This design was run with modified .lib files in place of the original ASAP7 PDK's. Gate delays, capacitances and power were changed (see the excerpt below), so these are not the results of the original ASAP7. The PDK's .lef, .gds and wire RC files are unchanged.

`config.mk`:
```
export PLATFORM = asap7
export DESIGN_NAME = temporal_edge_encoder
export DESIGN_NICKNAME = d
export VERILOG_FILES = /design/src/rtl/temporal_edge_encoder.sv
export SDC_FILE = /design/constraint.sdc
export NUM_CORES = 1
export LEC_CHECK = 0
export ABC_AREA = 1
export ABC_CLOCK_PERIOD_IN_PS = 190
export BC_NLDM_LIB_FILES = /design/modified/asap7sc7p5t_AO_RVT_FF_nldm_211120.lib /design/modified/asap7sc7p5t_INVBUF_RVT_FF_nldm_220122.lib /design/modified/asap7sc7p5t_OA_RVT_FF_nldm_211120.lib /design/modified/asap7sc7p5t_SIMPLE_RVT_FF_nldm_211120.lib /design/modified/asap7sc7p5t_SEQ_RVT_FF_nldm_220123.lib
export CAP_MARGIN = 20
export CORE_AREA = 1 1 7.4 7.6
export CORNER = BC
export DETAILED_ROUTE_END_ITERATION = 10
export DIE_AREA = 0 0 8.4 8.6
export DONT_BUFFER_PORTS = 1
export PLACE_DENSITY = 0.63
export SYNTH_ARGS = -nofsm -noshare
export SYNTH_HDL_FRONTEND = slang
export SYNTH_SLANG_ARGS = --single-unit
```
`constraint.sdc`:
```
# times in ps, capacitances in fF
create_clock -name aclk -period 190 [get_ports aclk]
set_input_delay 9.5 -clock aclk [delete_from_list [all_inputs] [get_ports aclk]]
set_output_delay 9.5 -clock aclk [all_outputs]
set_load 0.5 [all_outputs]
```
`src/rtl/temporal_edge_encoder.sv`:
```
// Binary-to-race-logic edge encoder: SET pulse, then a GAMMA-cycle window.
// Define TEMPORAL_EDGE_PULSE_EN for one-cycle pulse code instead of rising edges.
module temporal_edge_encoder #(
  parameter int N     = 2,
  parameter int W     = 4,
  parameter int GAMMA = 16
) (
  input  logic           aclk,
  input  logic           grst,
  input  logic           in_valid,
  output logic           in_ready,
  input  logic [N*W-1:0] in_data,
  input  logic [N-1:0]   in_null,
  output logic           set,
  output logic [N-1:0]   edge_out,
  output logic           busy,
  output logic           gamma_done
);

  localparam int CW = (GAMMA > 1) ? $clog2(GAMMA) : 1;

  if (GAMMA < (1 << W)) begin : g_gamma_chk
    $error("GAMMA must be at least 2**W");
  end

  typedef enum logic [1:0] {
    IDLE,
    SET,
    RUN
  } state_t;

  state_t         state_q;
  logic [CW-1:0]  cnt_q;
  logic [CW-1:0]  cnt_d;
  logic [N*W-1:0] data_q;
  logic [N-1:0]   null_q;
  logic [N-1:0]   hit_d;
  logic           rdy_q;
  logic           set_q;
  logic           busy_q;
  logic           done_q;
  logic [N-1:0]   edge_q;

  // Look one count ahead so the edge register lands in the matching cycle.
  always_comb begin
    cnt_d = '0;
    if (state_q == RUN) begin
      cnt_d = cnt_q + 1'b1;
    end
    hit_d = '0;
    for (int i = 0; i < N; i++) begin
      hit_d[i] = ~null_q[i] && (cnt_d == CW'(data_q[i*W +: W]));
    end
  end

  always_ff @(posedge aclk or posedge grst) begin
    if (grst) begin
      state_q <= IDLE;
      cnt_q   <= '0;
      data_q  <= '0;
      null_q  <= '0;
      rdy_q   <= 1'b1;
      set_q   <= 1'b0;
      busy_q  <= 1'b0;
      done_q  <= 1'b0;
      edge_q  <= '0;
    end else begin
      unique case (state_q)
        IDLE: begin
          if (in_valid && rdy_q) begin
            state_q <= SET;
            data_q  <= in_data;
            null_q  <= in_null;
            cnt_q   <= '0;
            rdy_q   <= 1'b0;
            set_q   <= 1'b1;
            busy_q  <= 1'b1;
            edge_q  <= '0;
          end
        end
        SET: begin
          state_q <= RUN;
          cnt_q   <= '0;
          set_q   <= 1'b0;
          done_q  <= 1'b0;
          edge_q  <= hit_d;
        end
        RUN: begin
          if (cnt_q == CW'(GAMMA - 1)) begin
            state_q <= IDLE;
            cnt_q   <= '0;
            rdy_q   <= 1'b1;
            busy_q  <= 1'b0;
            done_q  <= 1'b0;
`ifdef TEMPORAL_EDGE_PULSE_EN
            edge_q  <= '0;
`endif
          end else begin
            cnt_q  <= cnt_d;
            done_q <= (cnt_d == CW'(GAMMA - 1));
`ifdef TEMPORAL_EDGE_PULSE_EN
            edge_q <= hit_d;
`else
            edge_q <= edge_q | hit_d;
`endif
          end
        end
        default: begin
          state_q <= IDLE;
        end
      endcase
    end
  end

  // Reset must pull ready low immediately, not at the next clock.
  assign in_ready   = rdy_q & ~grst;
  assign set        = set_q;
  assign edge_out   = edge_q;
  assign busy       = busy_q;
  assign gamma_done = done_q;

endmodule
```
`asap7_excerpts/config.mk`:
```
# Some lines of asap7/config.mk
# The design's config.mk overrides what is set with ?=.
export DONT_USE_CELLS          = *x1p*_ASAP7* *xp*_ASAP7*
export DONT_USE_CELLS          += SDF* ICG*
export MIN_ROUTING_LAYER       ?= M2
export MIN_CLK_ROUTING_LAYER   ?= M4
export MAX_ROUTING_LAYER       ?= M7
```
`asap7_excerpts/tech.lef`:
```
# Some lines of asap7/lef/asap7_tech_1x_201209.lef
LAYER M1
  TYPE ROUTING ;
  DIRECTION VERTICAL ;
  PITCH 0.036 ;
  WIDTH 0.018 ;
END M1
LAYER M2
  TYPE ROUTING ;
  DIRECTION HORIZONTAL ;
  WIDTH 0.018 ;
  PITCH 0.045 0.036 ;
END M2
LAYER M3
  TYPE ROUTING ;
  DIRECTION VERTICAL ;
  PITCH 0.036 ;
  WIDTH 0.018 ;
END M3
LAYER M4
  TYPE ROUTING ;
  DIRECTION HORIZONTAL ;
  PITCH 0.048 ;
  WIDTH 0.024 ;
END M4
LAYER M5
  TYPE ROUTING ;
  DIRECTION VERTICAL ;
  PITCH 0.048 ;
  WIDTH 0.024 ;
END M5
LAYER M6
  TYPE ROUTING ;
  DIRECTION HORIZONTAL ;
  PITCH 0.064 ;
  WIDTH 0.032 ;
END M6
LAYER M7
  TYPE ROUTING ;
  DIRECTION VERTICAL ;
  PITCH 0.064 ;
  WIDTH 0.032 ;
  TYPE ROUTING ;
  DIRECTION VERTICAL ;
END M7
# Some lines of asap7/lef/asap7sc7p5t_28_R_1x_220121a.lef
SITE asap7sc7p5t
  CLASS CORE ;
  SIZE 0.054 BY 0.270 ;
END asap7sc7p5t
```
`asap7_excerpts/setRC.tcl`:
```
# Some lines of asap7/setRC.tcl
# Resistance in kohm and capacitance in fF, per um of wire. Final timing uses extracted values instead.
set_layer_rc -layer M2 -resistance 4.62311E-02 -capacitance 1.84542E-01
set_layer_rc -layer M3 -resistance 3.63251E-02 -capacitance 1.53955E-01
set_layer_rc -layer M4 -resistance 2.03083E-02 -capacitance 1.89434E-01
set_layer_rc -layer M5 -resistance 1.93005E-02 -capacitance 1.71593E-01
set_layer_rc -layer M6 -resistance 1.18619E-02 -capacitance 1.76146E-01
set_layer_rc -layer M7 -resistance 1.25311E-02 -capacitance 1.47030E-01
set_wire_rc -signal -resistance 3.23151E-02 -capacitance 1.73323E-01
set_wire_rc -clock -resistance 5.13971E-02 -capacitance 1.44549E-01
```
`asap7_excerpts/modified/cells.lib`:
```
/* modified .lib: these are not the original PDK's values */
/* Excerpt of the modified library that the flow read. Cells: for some kinds of gate, the type with
   the most instances after synthesis of the first run. It also covers part of the worst setup path
   after layout of the first run. Delay tables are given for some arcs of that path, cut to the rows
   and columns near its slews and loads. Of an arc's conditions, only those that set its delay on
   the path are kept. Further tables are examples, with their first few index points only. Units and
   nominal conditions, the same in each file, are given once. Other cells, attributes and tables are
   omitted. */
/* /design/modified/asap7sc7p5t_AO_RVT_FF_nldm_211120.lib (modified) */
library (asap7sc7p5t_AO_RVT_FF_nldm_211120) {
  delay_model : table_lookup;
  capacitive_load_unit (1,ff);
  leakage_power_unit : "1pW";
  time_unit : "1ps";
  voltage_unit : "1V";
  input_threshold_pct_fall : 50;
  input_threshold_pct_rise : 50;
  nom_voltage : 0.77;
  output_threshold_pct_fall : 50;
  output_threshold_pct_rise : 50;
  slew_lower_threshold_pct_fall : 10;
  slew_lower_threshold_pct_rise : 10;
  slew_upper_threshold_pct_fall : 90;
  slew_upper_threshold_pct_rise : 90;
  lu_table_template (delay_template_7x7_x1) {
    variable_1 : input_net_transition;
    variable_2 : total_output_net_capacitance;
  }
  cell (AO21x1_ASAP7_75t_R) {
    area : 0.08748;
    leakage_power () {
      value : 34.4463;
    }
    pin (Y) {
      direction : output;
      function : "(A1 * A2) + (B)";
      timing () {
        related_pin : "A1";
        timing_sense : positive_unate;
        timing_type : combinational;
        cell_rise (delay_template_7x7_x1) {
          index_1 ("5, 10, 20");
          index_2 ("0.72, 1.44, 2.88");
          values ( \
            "10.2136, 12.0977, 15.4726", \
            "10.9408, 12.8281, 16.1984", \
            "12.1449, 14.0667, 17.4729" \
          );
        }
      }
    }
    pin (A1) {
      direction : input;
      capacitance : 0.483606;
    }
    pin (A2) {
      direction : input;
      capacitance : 0.494655;
    }
    pin (B) {
      direction : input;
      capacitance : 0.494881;
    }
  }
}
/* /design/modified/asap7sc7p5t_INVBUF_RVT_FF_nldm_220122.lib (modified) */
library (asap7sc7p5t_INVBUF_RVT_FF_nldm_211120) {
  lu_table_template (delay_template_7x7_x1) {
    variable_1 : input_net_transition;
    variable_2 : total_output_net_capacitance;
  }
  cell (BUFx6f_ASAP7_75t_R) {
    area : 0.1458;
    leakage_power () {
      value : 177.432;
    }
    pin (Y) {
      direction : output;
      function : "A";
      timing () {
        related_pin : "A";
        timing_sense : positive_unate;
        timing_type : combinational;
        cell_rise (delay_template_7x7_x1) {
          index_1 ("5, 10, 20");
          index_2 ("2.88, 5.76");
          values ( \
            "8.16111, 9.40116", \
            "9.3113, 10.5451", \
            "11.162, 12.4101" \
          );
        }
      }
    }
    pin (A) {
      direction : input;
      capacitance : 1.0132;
    }
  }
  cell (INVx1_ASAP7_75t_R) {
    area : 0.04374;
    leakage_power () {
      value : 17.2866;
    }
    pin (Y) {
      direction : output;
      function : "!A";
    }
    pin (A) {
      direction : input;
      capacitance : 0.485438;
    }
  }
  cell (INVx2_ASAP7_75t_R) {
    area : 0.05832;
    pin (Y) {
      direction : output;
      function : "!A";
      timing () {
        related_pin : "A";
        timing_sense : negative_unate;
        timing_type : combinational;
        cell_fall (delay_template_7x7_x1) {
          index_1 ("5, 10, 20");
          index_2 ("1.44, 2.88");
          values ( \
            "3.17672, 4.40514", \
            "3.96812, 5.46718", \
            "4.98977, 6.99041" \
          );
        }
      }
    }
    pin (A) {
      direction : input;
      capacitance : 0.937519;
    }
  }
}
/* /design/modified/asap7sc7p5t_OA_RVT_FF_nldm_211120.lib (modified) */
library (asap7sc7p5t_OA_RVT_FF_nldm_211120) {
  lu_table_template (delay_template_7x7_x1) {
    variable_1 : input_net_transition;
    variable_2 : total_output_net_capacitance;
  }
  power_lut_template (power_template_7x7_x1) {
    variable_1 : input_transition_time;
    variable_2 : total_output_net_capacitance;
  }
  cell (OAI21x1_ASAP7_75t_R) {
    area : 0.11664;
    leakage_power () {
      value : 42.1243;
    }
    pin (Y) {
      direction : output;
      function : "(!A1 * !A2) + (!B)";
      timing () {
        related_pin : "B";
        timing_sense : negative_unate;
        timing_type : combinational;
        when : "(!A1 * A2)";
        cell_rise (delay_template_7x7_x1) {
          index_1 ("5, 10, 20");
          index_2 ("0.72, 1.44, 2.88");
          values ( \
            "2.39311, 2.9384, 4.01371", \
            "3.05829, 3.75108, 4.89824", \
            "3.97988, 4.92218, 6.421" \
          );
        }
      }
      internal_power () {
        related_pin : "B";
        when : "(!A1 * A2)";
        rise_power (power_template_7x7_x1) {
          index_1 ("5, 10");
          index_2 ("0.72, 1.44");
          values ( \
            "0.457298, 0.46614", \
            "0.446704, 0.45204" \
          );
        }
      }
    }
    pin (A1) {
      direction : input;
      capacitance : 0.892231;
    }
    pin (A2) {
      direction : input;
      capacitance : 0.776822;
    }
    pin (B) {
      direction : input;
      capacitance : 0.992801;
    }
  }
}
/* /design/modified/asap7sc7p5t_SIMPLE_RVT_FF_nldm_211120.lib (modified) */
library (asap7sc7p5t_SIMPLE_RVT_FF_nldm_250407) {
  lu_table_template (delay_template_7x7) {
    variable_1 : input_net_transition;
    variable_2 : total_output_net_capacitance;
  }
  power_lut_template (power_template_7x7) {
    variable_1 : input_transition_time;
    variable_2 : total_output_net_capacitance;
  }
  cell (AND2x2_ASAP7_75t_R) {
    area : 0.08748;
    pin (Y) {
      direction : output;
      function : "(A * B)";
      timing () {
        related_pin : "A";
        timing_sense : positive_unate;
        timing_type : combinational;
        cell_rise (delay_template_7x7) {
          index_1 ("10, 20, 40");
          index_2 ("1.44, 2.88");
          values ( \
            "8.91383, 10.3433", \
            "9.90922, 11.3462", \
            "11.3408, 12.8062" \
          );
        }
      }
    }
    pin (A) {
      direction : input;
      capacitance : 0.373248;
    }
    pin (B) {
      direction : input;
      capacitance : 0.380827;
    }
  }
  cell (AND3x1_ASAP7_75t_R) {
    area : 0.08748;
    cell_leakage_power : 47.7169;
    leakage_power () {
      value : 47.7169;
    }
    pin (Y) {
      direction : output;
      function : "(A * B * C)";
    }
    pin (A) {
      direction : input;
      capacitance : 0.431193;
    }
    pin (B) {
      direction : input;
      capacitance : 0.404215;
    }
    pin (C) {
      direction : input;
      capacitance : 0.425975;
    }
  }
  cell (NAND2x1_ASAP7_75t_R) {
    area : 0.08748;
    cell_leakage_power : 39.4323;
    leakage_power () {
      value : 39.4323;
    }
    pin (Y) {
      direction : output;
      function : "(!A) + (!B)";
      timing () {
        related_pin : "B";
        timing_sense : negative_unate;
        timing_type : combinational;
        cell_fall (delay_template_7x7) {
          index_1 ("5, 10, 20, 40");
          index_2 ("0.72, 1.44");
          values ( \
            "3.40335, 4.42846", \
            "4.16378, 5.39139", \
            "5.04273, 6.67231", \
            "6.03928, 8.22619" \
          );
        }
      }
      internal_power () {
        related_pin : "B";
        rise_power (power_template_7x7) {
          index_1 ("5, 10");
          index_2 ("0.72, 1.44, 2.88");
          values ( \
            "0.372948, 0.407753, 0.439599", \
            "0.340151, 0.370348, 0.405471" \
          );
        }
      }
    }
    pin (A) {
      direction : input;
      capacitance : 0.766076;
    }
    pin (B) {
      direction : input;
      capacitance : 0.76719;
    }
  }
  cell (NOR2x1_ASAP7_75t_R) {
    area : 0.08748;
    cell_leakage_power : 19.2666;
    leakage_power () {
      value : 19.2666;
    }
    pin (Y) {
      direction : output;
      function : "(!A * !B)";
    }
    pin (A) {
      direction : input;
      capacitance : 0.708136;
    }
    pin (B) {
      direction : input;
      capacitance : 0.717724;
    }
  }
  cell (NOR2x2_ASAP7_75t_R) {
    area : 0.1458;
    pin (Y) {
      direction : output;
      function : "(!A * !B)";
      timing () {
        related_pin : "A";
        timing_sense : negative_unate;
        timing_type : combinational;
        cell_fall (delay_template_7x7) {
          index_1 ("5, 10, 20");
          index_2 ("1.44, 2.88, 5.76");
          values ( \
            "4.43689, 5.58855, 7.80454", \
            "5.40586, 6.56928, 8.79814", \
            "6.85798, 8.3328, 10.8083" \
          );
        }
      }
    }
    pin (A) {
      direction : input;
      capacitance : 1.3704;
    }
    pin (B) {
      direction : input;
      capacitance : 1.44728;
    }
  }
  cell (TIEHIx1_ASAP7_75t_R) {
    area : 0.04374;
    cell_leakage_power : 0.397829;
    leakage_power () {
      value : 0.397829;
    }
    pin (H) {
      direction : output;
      function : "1";
    }
  }
  cell (XOR2x1_ASAP7_75t_R) {
    area : 0.17496;
    cell_leakage_power : 113.016;
    leakage_power () {
      value : 113.016;
    }
    pin (Y) {
      direction : output;
      function : "(A * !B) + (!A * B)";
      timing () {
        related_pin : "A";
        timing_sense : non_unate;
        timing_type : combinational;
        cell_rise (delay_template_7x7) {
          index_1 ("5, 10");
          index_2 ("0.72, 1.44");
          values ( \
            "4.47939, 5.56656", \
            "5.10332, 6.19545" \
          );
        }
      }
    }
    pin (A) {
      direction : input;
      capacitance : 1.4964;
    }
    pin (B) {
      direction : input;
      capacitance : 1.49329;
    }
  }
}
/* /design/modified/asap7sc7p5t_SEQ_RVT_FF_nldm_220123.lib (modified) */
library (asap7sc7p5t_SEQ_RVT_FF_nldm_220123) {
  lu_table_template (delay_template_7x7) {
    variable_1 : input_net_transition;
    variable_2 : total_output_net_capacitance;
  }
  power_lut_template (passive_power_template_7x1) {
    variable_1 : input_transition_time;
  }
  cell (DFFASRHQNx1_ASAP7_75t_R) {
    area : 0.37908;
    leakage_power () {
      value : 80.0818;
    }
    pin (QN) {
      direction : output;
      function : "IQN";
      timing () {
        related_pin : "CLK";
        timing_sense : non_unate;
        timing_type : rising_edge;
        cell_fall (delay_template_7x7) {
          index_1 ("10, 20");
          index_2 ("2.88, 5.76, 11.52");
          values ( \
            "26.079, 31.2794, 39.6685", \
            "27.5935, 32.7942, 41.1818" \
          );
        }
      }
    }
    pin (CLK) {
      direction : input;
      capacitance : 0.367301;
      internal_power () {
        when : "(!D * !RESETN * !SETN * !QN)";
        rise_power (passive_power_template_7x1) {
          index_1 ("5, 10, 20");
          values ( \
            "0.398055, 0.392295, 0.386717" \
          );
        }
      }
    }
    pin (D) {
      direction : input;
      capacitance : 0.455103;
    }
    pin (RESETN) {
      direction : input;
      capacitance : 0.586124;
    }
    pin (SETN) {
      direction : input;
      capacitance : 0.850056;
    }
    ff (IQN,IQNN) {
      clear : "!SETN";
      clocked_on : "CLK";
      next_state : "!D";
      preset : "!RESETN";
    }
  }
}
```
# results with the modified .lib
# == Word level (Yosys, flattened, before mapping) ==
# Index checks and enable logic that the tools add are counted.
# totals
out_inout_bits,6
inputBits,13
wordCells,57
regBits,22
# classes
bitwise_logic,5
mux,19
addsub,1
reduce_logical,14
n_eq_ne,9
# op_table
op,count
two-way mux 4 bit,3
one-hot mux 2 bit (3 select lines),2
one-hot mux 4 bit (3 select lines),1
equality test 4 bit,2
"equality test 4 bit, second input constant",2
two-way mux 2 bit,4
one-hot mux 1 bit (2 select lines),4
AND reduction 2 bit,4
AND reduction 3 bit,2
nonzero test 2 bit,3
two-way mux 1 bit,5
"adder 4 x 1 -> 4 bit, second input constant",1
"!= test 2 bit, second input constant",2
logical AND 1 bit,3
NOT 1 bit,3
nonzero test 3 bit,1
"equality test 2 x 1 -> 1 bit, second input constant",1
"equality test 2 bit, second input constant",1
logical NOT 2 bit,1
"!= test 2 x 1 -> 1 bit, second input constant",1
OR 2 bit,1
AND 1 bit,1

# == Logic depth before layout (Yosys ltp) ==
# Gate-level depths: netlist of the first run.
# logic_depth
depth_word,7
ltp_mapped,10
depth_no_buf,10

# == Worst setup path after synthesis of the first run ==
# Ideal clock, no wire load.
# synth_timing
path_kind,register to register
from,register state_q[1]
to,register data_q[0]
required_time_ps,182.2
n_path_buf,2
stages_incl_launch_ff,8
setup_time_ps,7.8
setup_slack_ps,105.8
arrival_ps,76.4
cell_sequence,DFFASRHQNx1 INVx3 NOR2x2 NAND2x2 BUFx6f BUFx12f NAND2x1 OA21x2
# synth_between
elab_chain_cells,2
# synth_lines
item,line_no,rtl
start: declaration,32,state_t state_q;
start signal: assignment,58,state_q <= IDLE;
start signal: assignment,71,state_q <= SET;
start signal: assignment,82,state_q <= RUN;
logical NOT 2 bit,68,unique case (state_q)
AND reduction 2 bit (no line),--,
end signal: assignment,72,data_q <= in_data;
end: declaration,35,logic [N*W-1:0] data_q;
# Every way passes these cells.
# A chain may end at the register's enable or synchronous reset.

# == Worst setup path in the final report of the first run ==
# layout_timing
from,register state_q[1]
to,register edge_q[1] (netlist: edge_out[1])
# layout_between
elab_chain_cells,7
word_cells_on_any_way,13
classes_between,eq/ne: 5; mux: 3; bitwise: 1; reduce/logical: 4
# layout_lines
item,line_no,rtl
equality test 2 bit,"47, 68",
two-way mux 4 bit,47,if (state_q == RUN) begin
equality test 4 bit,52,hit_d[i] = ~null_q[i] && (cnt_d == CW'(data_q[i*W +: W]));
logical AND 1 bit,52,
OR 2 bit,104,edge_q <= edge_q | hit_d;
two-way mux 2 bit,89,if (cnt_q == CW'(GAMMA - 1)) begin
one-hot mux 2 bit (3 select lines),68,
end signal: assignment,86,edge_q <= hit_d;
end signal: assignment,104,
end: declaration,42,logic [N-1:0] edge_q;
# Parallel ways exist; a longest one is shown, timed or not. The select of a mux whose other input is x is not followed.

# == The excerpt's cells in the synthesized netlist of the first run ==
# synth_cells_by_type
cell,count,total_area_um2
DFFASRHQNx1,22,8.340
INVx1,18,0.787
NAND2x1,15,1.312
OAI21x1,13,1.516
NOR2x1,10,0.875
AO21x1,6,0.525
NOR2x2,5,0.729
INVx2,5,0.292
XOR2x1,4,0.700
AND3x1,4,0.350
AND2x2,3,0.262
BUFx6f,2,0.292
TIEHIx1,1,0.044
other types (13),23,2.960
all cells,131,18.983

# == Slew, load and delay along the final worst setup path of the first run ==
# Loads are pin plus wire capacitance. Wire resistance can move a delay away from a plain table lookup.
# layout_launch
path_kind,register to register
launch_clk_at_ps,22.4
# layout_arcs
cell,arc,edge_in_out,wire_delay_in_ps,input_slew_ps,fanout,output_load_fF,arc_delay_ps
DFFASRHQNx1,CLK to QN,rise to fall,0.0,15.9,5,5.28,31.0
INVx3,A to Y,fall to rise,0.5,21.9,2,3.01,7.0
NOR2x2,A to Y,rise to fall,0.2,8.5,5,4.14,7.2
NAND2x2,B to Y,fall to rise,0.2,9.6,20,15.40,15.9
AND2x2,A to Y,rise to rise,3.9,39.6,3,2.18,12.0
INVx2,A to Y,rise to fall,0.1,6.4,3,2.77,4.5
NAND2x1,B to Y,fall to rise,0.2,6.2,2,1.68,6.2
NAND2x1,B to Y,rise to fall,0.1,10.3,1,1.06,4.7
OAI21x1,B to Y,fall to rise,0.1,5.8,1,0.57,2.4
# layout_capture
arrival_ps,118.8
required_time_ps,206.5
setup_slack_ps,87.7

# results with the modified .lib
==> out/metrics.cfg, run 1 <==
[detailed_routing]
wl_per_cell_um = 1.294
num_vias = 1114
drt-total-wl_um = 282
ant_nets = 0
first_iter_violations = 11
drcViolationCount = 0
viasPerCell = 5.110
dr.pass1.iters = 4

[grt]
grt_pass1_vias = 1144
track_usage_pct = 5.251
gr-total-overflow = 0
grt_pass1_wl_um = 491
grt_max_degree = 23

[placement]
placedCellCount = 196
portBuffers = 0
dp_hpwl_um = 221.2
gp_congestion = 0.4922

[die]
die_area_sq_um = 72.24
fp.dieH_um = 8.600
die_w_um = 8.400
rows = 24
io_pins = 19
initial_core_util_pct = 45.97
coreArea_sq_um = 41.29

[timing]
tns_ps = 0
timing.final.crit_share_pct = 53.83
rsz0062_at_grt = false
slew_headroom_pct = 75.95
worst_slew_pin_slew_ps = 76.95
fmax_mhz = 9777
setup_viol = 0
period_needed_ps = 102.3
slew_viol_final = 0
holdWs_ps = 1.106
hold_viol = 0
fin_skew_ps = 1.652

[synthesis]
yosysMostFrequentCell = DFFASRHQNx1
syn_avg_cell_area_sq_um = 0.1449
synth_warnings = 1
synth-async-reset-ratio_pct = 100.0
yosys.area.top_type_share_pct = 43.93
synth-seq-cells = 22
synth_cells = 131
syn_area_sq_um = 18.98
synth-seq-area-share_pct = 43.93
synthTopCellsByCount = 22 x DFFASRHQNx1, 18 x INVx1, 15 x NAND2x1, 13 x OAI21x1, 10 x NOR2x1
ys_types = 26
synth-main-ff-cell = DFFASRHQNx1
synthTopCellsByArea = DFFASRHQNx1 44%, OAI21x1 8.0%, NAND2x1 6.9%, NOR2x1 4.6%, INVx1 4.1%
synth_top_area_cell = DFFASRHQNx1

[power]
cellPowerDensity_nw_per_um2 = 11120
leakage_uw = 0.006716
vdd_drop_max_mv = 2.407
finalPower_uw = 249.0

[layout]
fin_cells = 218
nNetsFinal = 184
area_delta_synth_final_pct = 17.90
diodes = 0
drive_above_1_share_pct = 30.00

[worst_setup_path]
r2r_start = state_q[1]
start_kind = flip-flop
startpoint = state_q[1]
required_ps = 206
critPathMaxFanout = 20
arrival_ps = 119
endpoint_kind = flip-flop
path_class = flip-flop to flip-flop

[cts]
postCtsSetupBuffers = 0
h-tree-depth = 1
clockBufferDepth = 2
cts_num_sinks = 22
cts_tree = built
post_cts_resize_count = 0
cts_made_buffers = 3
cts_root_buffer = BUFx2
clk_latency_ps = 23
clkTransAtPathRegs_ps = 16

[status]
status = completed

[hold_path]
hold_class = primary input to asynchronous set/reset pin

[job]
maxCapViolCount = 0

repair_timing:
action / 4_1_cts / 5_1_grt
setup endpoints to repair: 0 / 0
hold buffers: 18 / 0
endpoints found under the hold margin: 11 / 0
flip-flops by register name (all words and copies together), names as in the netlist:
signal,count
busy,1
cnt_q,4
data_q,8
edge_out,2
gamma_done,1
null_q,2
rdy_q,1
set,1
state_q,2
area by class of cell:
| cell class | count | area (sq um) |
|---|---|---|
| multi-input cells | 77 | 8.588 |
| clock buffers | 4 | 0.3937 |
| well taps | 48 | 1.400 |
| tie cells | 22 | 0.9623 |
| repair buffers | 18 | 1.312 |
| inverters | 27 | 1.385 |
| flip-flops and latches | 22 | 8.340 |
| fillers | 216 | 18.91 |
cells in the final DEF, fill, tap and decap left out:
cell / Yosys / layout
OAI21x1: 13 / 13
NOR2x2: 5 / 5
DFFASRHQNx1: 22 / 22
AO32x1: 1 / 1
BUFx8: 0 / 1
AND3x1: 4 / 4
INVx4: 1 / 1
OAI22x1: 1 / 1
NOR3x1: 2 / 2
XOR2x1: 4 / 4
AND2x2: 3 / 3
BUFx2: 1 / 21
AO21x1: 6 / 6
XOR2x2: 1 / 1
NAND2x2: 2 / 2
INVx2: 5 / 5
NOR3x2: 1 / 1
INVx3: 3 / 3
NOR2x1: 10 / 10
XNOR2x1: 1 / 1
INVx1: 18 / 18
TIEHIx1: 1 / 22
AO21x2: 1 / 1
OA21x2: 7 / 7
NAND2x1: 15 / 15
cells by family (layout without fill, tap and decap cells):
| logic type | count (synthesis) | in the layout | share of synthesized area [%] |
|---|---|---|---|
| compound gates | 29 | 29 | 16.44 |
| xor+xnor | 6 | 6 | 5.453 |
| buf+inv | 31 | 49 | 10.60 |
| flops | 22 | 22 | 43.93 |
| other cells | 1 | 22 | 0.2304 |
| simple gates | 42 | 42 | 23.35 |
layer usage:
layer | share of wire, % | wire length [um] | track usage, % | vias up
M2 | 39 | 110 | 11.45 | 624
M3 | 53 | 149 | 10.98 | 30
M4 | 4.3 | 12 | 1.302 | 12
M5 | 3.2 | 9 | 1.694 | 0
M1 | - | - | - | 448
M7 | 0 | 0 | 0 | -
M6 | 0 | 0 | 0 | 0
worst max-delay path, stage by stage (launching register included):
cell         delay, ps
DFFASRHQNx1         31
INVx3                7
NOR2x2               7
NAND2x2             16
AND2x2              12
INVx2                5
NAND2x1              6
NAND2x1              5
OAI21x1              2
final timing paths:
check	end	slack, ps	cells past startpoint
worst max-delay path	edge_out[1]	88	8
min in group aclk	data_q[6]	3	3
worst min register to register	cnt_q[2]	23	1
worst min-delay path	edge_out[0]	1	1
worst max register to register	edge_out[1]	88	8
max in group asynchronous	rdy_q	168	1
power by group:
group	leakage (uW)	switching (uW)	internal [uW]
clock	0.000192	41.2	52.3
combinational	0.00546	6.72	4.52
sequential	0.00106	0	144
total	0.00672	47.9	201
per-stage QoR:
| step | utilization (%) | worst slack, ps | instance area (sq um) |
|---|---|---|---|
| after detailed placement | 50.07 | 90.91 | 20.67 |
| after global placement | 50.07 | 92.24 | 20.67 |
| after global routing | 54.20 | 82.47 | 22.38 |
| final | 54.20 | 87.72 | 22.38 |
| after CTS | 54.20 | 89.76 | 22.38 |
| after floorplan | - | 105.8 | 19.90 |
Power figures use the tool's default switching activity.
==> run 2, diff against run 1 <==
ABC_CLOCK_PERIOD_IN_PS = 90   (was 190)
PLACE_DENSITY = 0.66   (was 0.63)
clock period = 90 ps   (was 190 ps; I/O delays follow)
# results with the modified .lib
==> out/metrics.cfg, run 2 (synthesis results as in run 1) <==
[status]
status = completed  ; unchanged

[detailed_routing]
drt-total-wl_um = 325  ; was 282 um
num_vias = 1229  ; was 1114
viasPerCell = 5.208  ; was 5.110
drcViolationCount = 0  ; unchanged
ant_nets = 0  ; unchanged
dr.pass1.iters = 4  ; unchanged
first_iter_violations = 18  ; was 11
wl_per_cell_um = 1.377  ; was 1.294 um

[layout]
post-route-util_pct = 57.63  ; was 54.20%
drive_above_1_share_pct = 36.70  ; was 30.00%
diodes = 0  ; unchanged
regMostFlops = data_q  ; unchanged
largest_reg_flops = 8  ; unchanged
final_common_cell = BUFx2
layout_common_cells = 33 x BUFx2, 22 x DFFASRHQNx1, 22 x TIEHIx1, 18 x INVx1, 15 x NAND2x1  ; was 22 x DFFASRHQNx1, 22 x TIEHIx1, 21 x BUFx2, 18 x INVx1, 15 x NAND2x1
largestRegisters = data_q: 8 flops, cnt_q: 4 flops  ; unchanged
nNetsFinal = 202  ; was 184
fillers = 212  ; was 216
area_delta_synth_final_pct = 25.35  ; was 17.90%

[die]
rows = 24  ; unchanged
io_pins = 19  ; unchanged
die_area_sq_um = 72.24  ; unchanged
initial_core_util_pct = 45.97  ; unchanged
die_w_um = 8.400  ; unchanged
coreArea_sq_um = 41.29  ; unchanged
fp.dieH_um = 8.600  ; unchanged

[power]
p_sw_uw = 114.8  ; was 47.93 uW
pwr-share-clk_pct = 31.3  ; was 37.6%
internal_power_uw = 384.7  ; was 201.0 uW
netSwitchingFraction_pct = 22.99  ; was 19.25%
vdd_drop_max_mv = 4.670  ; was 2.407 mV
leakage_uw = 0.007542  ; was 0.006716 uW
combPwrFrac_pct = 7.9  ; was 4.5%
seqPwrFrac_pct = 60.8  ; was 57.9%
cellPowerDensity_nw_per_um2 = 20990  ; was 11120 nW/um^2

[timing]
rsz0062_at_grt = true  ; was false
fin_skew_ps = 2.592  ; was 1.652 ps
period_needed_ps = 88.66  ; was 102.3 ps
timing.final.crit_share_pct = 98.51  ; was 53.83%
hold_viol = 0  ; unchanged
fmax_mhz = 11280  ; was 9777 MHz
holdWs_ps = 2.171  ; was 1.106 ps
worst_slew_pin_slew_ps = 78.60  ; was 76.95 ps
slew_headroom_pct = 75.44  ; was 75.95%
setup_viol = 0  ; unchanged
slew_viol_final = 0  ; unchanged
fin_ws_ps = 1.342  ; was 87.72 ps

[cts]
clockBufferDepth = 2  ; unchanged
h-tree-depth = 1  ; unchanged
cts_tree = built  ; unchanged
clk_latency_ps = 24  ; was 23 ps
cts_root_buffer = BUFx2  ; unchanged
cts_num_sinks = 22  ; unchanged
clkTransAtPathRegs_ps = 17  ; was 16 ps
cts_made_buffers = 3  ; unchanged
post_cts_resize_count = 0  ; unchanged

[grt]
gr-total-overflow = 0  ; unchanged
grt_pass1_vias = 1213  ; was 1144
grt_pass1_wl_um = 546  ; was 491 um
track_usage_pct = 5.982  ; was 5.251%
grt_max_degree = 23  ; unchanged

[worst_setup_path]
endpoint_kind = flip-flop  ; unchanged
path_delay_family = flip-flops  ; was simple AND/OR/NAND/NOR gates
crit_path_top_delay_cell = DFFASRHQNx1  ; unchanged
arrival_ps = 106  ; was 119 ps
path_class = flip-flop to flip-flop  ; unchanged
cp_slowest_stage_delay_ps = 30  ; was 31 ps
crit_chain = INVx3 -> NAND2x2 -> BUFx3 -> NOR3x1 -> OAI21x1 -> NOR2x1 -> NAND2x1 -> OAI21x1 -> INVx2 -> OAI21x1  ; was INVx3 -> NOR2x2 -> NAND2x2 -> AND2x2 -> INVx2 -> NAND2x1 -> NAND2x1 -> OAI21x1
start_kind = flip-flop  ; unchanged
critPathMaxFanout = 5  ; was 20
required_ps = 107  ; was 206 ps
path_buf_inv = 3  ; was 2
path_common_cell = OAI21x1  ; was NAND2x1

[hold_path]
hold_class = primary input to asynchronous set/reset pin  ; unchanged

[placement]
gp_congestion = 0.4890  ; was 0.4922
portBuffers = 0  ; unchanged
dp_hpwl_um = 234  ; was 221.2 um
pre_cts_ws_ps = 1.597  ; was 90.91 ps

[job]
maxCapViolCount = 0  ; unchanged

## run 2: cell types whose count changed in the layout (fill, tap and decap cells not counted), sizes merged
cell	change
BUF	+17
INV	+1
## run 2: stage by stage
stage / instance area (sq um) / setup TNS (ps) / total power (uW) / std cells
floorplan: 19.90 / 0 / 323.4 / 152
global placement: 21.14 / 0 / 324.8 / 200
detailed placement: 21.14 / 0 / 325.0 / 200
CTS: 23.62 / 0 / 498.7 / 234
global route: 23.79 / -5.122 / 510.0 / 236
finish: 23.79 / 0 / 499.5 / 236
## run 2: final cells by class
type                            instances  area [sq um]  share of cell area (%)
Clock inverter                          1       0.07290                  0.3064
Multi-Input combinational cell         77         8.588                   36.09
Sequential cell                        22         8.340                   35.05
Tap cell                               48         1.400                   5.882
Tie cell                               22        0.9623                   4.044
Timing Repair Buffer                   36         2.829                   11.89
Clock buffer                            3        0.2187                  0.9191
Inverter                               27         1.385                   5.821
## run 2: routing by layer
| layer | vias up | GRT usage (%) | wire [um] |
|---|---|---|---|
| M7 | - | 0 | 0 |
| M4 | 17 | 1.657 | 19 |
| M5 | 0 | 2.044 | 15 |
| M2 | 680 | 12.42 | 116 |
| M3 | 50 | 12.79 | 174 |
| M6 | 0 | 0 | 0 |
| M1 | 482 | - | - |
## run 2: worst paths after layout
path | end | startpoint | cells past startpoint | slack [ps]
setup / recovery | edge_out[1] | state_q[1] | 10 | 1
hold / removal | edge_out[1] | grst | 2 | 2
setup reg to reg | edge_out[1] | state_q[1] | 10 | 1
hold reg to reg | cnt_q[2] | cnt_q[2] | 1 | 23
max in group asynchronous | rdy_q | grst | 2 | 67
min in group aclk | data_q[6] | in_data[6] | 4 | 3
## run 2: what timing repair did
item,CTS,global route
setup buffers,0,2
endpoints found under the setup margin,0,2
hold endpoints to repair,32,0
hold buffers,30,0
## run 2: power groups by stage
stage	clock network, uW	registers (uW)	logic [uW]
finish	156	304	39.6
global placement	0	313	11.9
CTS	156	304	38.5
global route	165	303	41.9
detailed placement	0	313	12.0
floorplan	0	313	10.6
==> run 3, diff against run 2 <==
==> constraint.sdc (replaced) <==
# times in ps, capacitances in fF
create_clock -name aclk -period 90 [get_ports aclk]
set_input_delay 9 -clock aclk [delete_from_list [all_inputs] [get_ports aclk]]
set_output_delay 9 -clock aclk [all_outputs]
set_load 0.5 [all_outputs]
# results with the modified .lib
==> out/metrics.cfg, run 3 (synthesis results as in run 1) <==
[worst_setup_path]
path_buf_inv = 3  ; unchanged
start_kind = flip-flop  ; unchanged
r2r_start = state_q[1]  ; unchanged
rr_endpoint = data_q[3]  ; was edge_out[1]
path_delay_family = flip-flops  ; unchanged
endpoint_kind = flip-flop  ; unchanged
path_class = flip-flop to flip-flop  ; unchanged
cp_slowest_stage_delay_ps = 29  ; was 30 ps
arrival_ps = 105  ; was 106 ps
crit_chain = INVx3 -> NOR2x2 -> NAND2x2 -> BUFx12f -> NAND2x1 -> OA21x2 -> BUFx2  ; was INVx3 -> NAND2x2 -> BUFx3 -> NOR3x1 -> OAI21x1 -> NOR2x1 -> NAND2x1 -> OAI21x1 -> INVx2 -> OAI21x1
required_ps = 107  ; about the same
crit_path_top_delay_cell = DFFASRHQNx1  ; unchanged
regToRegSetupSlack_ps = 2  ; was 1 ps
worst_r2r_path_depth = 7  ; was 10
critPathMaxFanout = 19  ; was 5

[timing]
slew_viol_final = 0  ; unchanged
worst_slew_pin_slew_ps = 38.49  ; was 78.60 ps
fmax_mhz = 11390  ; was 11280 MHz
slew_headroom_pct = 87.97  ; was 75.44%
setup_viol = 0  ; unchanged
timing.final.crit_share_pct = 97.57  ; was 98.51%
fin_skew_ps = 1.978  ; was 2.592 ps
hold_viol = 0  ; unchanged
period_needed_ps = 87.81  ; was 88.66 ps
tns_ps = 0  ; unchanged

[cts]
clkTransAtPathRegs_ps = 16  ; was 17 ps
cts_num_sinks = 22  ; unchanged
clockBufferDepth = 2  ; unchanged
cts_made_buffers = 3  ; unchanged
cts_root_buffer = BUFx2  ; unchanged
clk_latency_ps = 23  ; was 24 ps
cts_tree = built  ; unchanged
h-tree-depth = 1  ; unchanged

[layout]
area_delta_synth_final_pct = 23.66  ; was 25.35%
largest_reg_flops = 8  ; unchanged
drive_above_1_share_pct = 34.44  ; was 36.70%
largestRegisters = data_q: 8 flops, cnt_q: 4 flops  ; unchanged
layout_common_cells = 24 x BUFx2, 22 x DFFASRHQNx1, 22 x TIEHIx1, 18 x INVx1, 14 x NAND2x1  ; was 33 x BUFx2, 22 x DFFASRHQNx1, 22 x TIEHIx1, 18 x INVx1, 15 x NAND2x1
post-route-util_pct = 56.85  ; was 57.63%
diodes = 0  ; unchanged
nNetsFinal = 195  ; was 202
regMostFlops = data_q  ; unchanged
final_common_cell = BUFx2  ; unchanged

[die]
die_w_um = 8.400  ; unchanged
io_pins = 19  ; unchanged
die_area_sq_um = 72.24  ; unchanged
rows = 24  ; unchanged
fp.dieH_um = 8.600  ; unchanged
coreArea_sq_um = 41.29  ; unchanged
initial_core_util_pct = 45.97  ; unchanged

[detailed_routing]
dr.pass1.iters = 2  ; was 4
drcViolationCount = 0  ; unchanged
num_vias = 1198  ; was 1229
wl_m4_um = 18  ; was 19 um
wl_m2_um = 116  ; unchanged
route.m3.wl_um = 166  ; was 174 um
viasPerCell = 5.254  ; was 5.208
wl_per_cell_um = 1.364  ; was 1.377 um
first_iter_violations = 25  ; was 18
drt-total-wl_um = 311  ; was 325 um
ant_nets = 0  ; unchanged

[grt]
grt_pass1_vias = 1210  ; was 1213
track_usage_pct = 5.680  ; was 5.982%
grt_pass1_wl_um = 522  ; was 546 um
gr-total-overflow = 0  ; unchanged
grt_max_degree = 20  ; was 23

[power]
leakage_uw = 0.007744  ; was 0.007542 uW
vdd_drop_max_mv = 5.087  ; was 4.670 mV
cellPowerDensity_nw_per_um2 = 20360  ; was 20990 nW/um^2

[hold_path]
hold_path_depth = 3
hold_class = primary input to flip-flop  ; was primary input to asynchronous set/reset pin
min_to = data_q[6]
min_from = in_data[6]

[status]
status = completed  ; unchanged

[placement]
gp_congestion = 0.4967  ; was 0.4890
portBuffers = 0  ; unchanged
dp_hpwl_um = 232.2  ; was 234 um

[job]
maxCapViolCount = 0  ; unchanged

[run 3: changes by cell type in the layout (fill, tap and decap cells not counted)]
cell and delta:
BUFx12f +1, BUFx2 -9, INVx3 -1, NAND2x1 -1, NAND2x2 +1, BUFx3 +1
[run 3: cell type report]
cell class	instances	area, sq um
fill	243	17.82
tie	22	0.9623
sequential	22	8.340
multi-input combinational	77	8.646
tap	48	1.400
inverter	27	1.385
clock buffer	3	0.2187
timing repair buffer	29	2.522
[run 3: repair_timing]
action / in CTS / in global routing
hold endpoints to repair: 22 / 0
endpoints found under the setup margin: 0 / 3
gates resized for setup: 0 / 3
hold buffers: 21 / 0
setup buffers: 0 / 3
[run 3: stage by stage]
step / hold slack, ps / power [uW] / worst slack [ps] / instances / cell area (sq um)
floorplan: 11.22 / 323.4 / 5.804 / 152 / 19.90
global placement: 11.29 / 326.1 / 2.518 / 201 / 21.23
detailed placement: 11.32 / 326.3 / 2.222 / 201 / 21.23
CTS: 1.118 / 481.6 / 1.160 / 225 / 22.98
global route: 0.3989 / 491.0 / -0.08784 / 228 / 23.47
finish: 1.370 / 478.0 / 2.189 / 228 / 23.47
[run 3: metal layers]
| metal | global-route usage, % | part of all wire, % | vias up |
|---|---|---|---|
| M1 | - | - | 466 |
| M2 | 12.23 | 37 | 664 |
| M3 | 12.32 | 53 | 53 |
| M4 | 1.361 | 5.8 | 15 |
| M5 | 1.460 | 3.2 | 0 |
| M6 | 0 | 0 | 0 |
| M7 | 0 | 0 | - |
[run 3: worst max path at each step]
stage	start	to	depth (start not counted)
CTS	state_q[1]	edge_out[1]	8
global placement	state_q[1]	edge_out[0]	8
global route	state_q[1]	edge_out[1]	10
detailed placement	state_q[1]	edge_out[1]	8
finish	state_q[1]	data_q[3]	7
floorplan	state_q[1]	data_q[0]	7
[run 3: worst reg2reg max path: cells and delay by family (launching register included)]
family | cells | stage delay (ps)
buffers and inverters | 3 | 24
and+or+nand+nor | 3 | 20
AOI/OAI and AO/OA | 1 | 8
DFF | 1 | 29
[run 3: power by group]
part / leakage, uW / internal (uW) / switching, uW
Sequential: 0.00106 / 304 / 0
Combinational: 0.00659 / 18.3 / 16.4
Clock: 0.0000887 / 53.3 / 85.7
Total: 0.00774 / 376 / 102
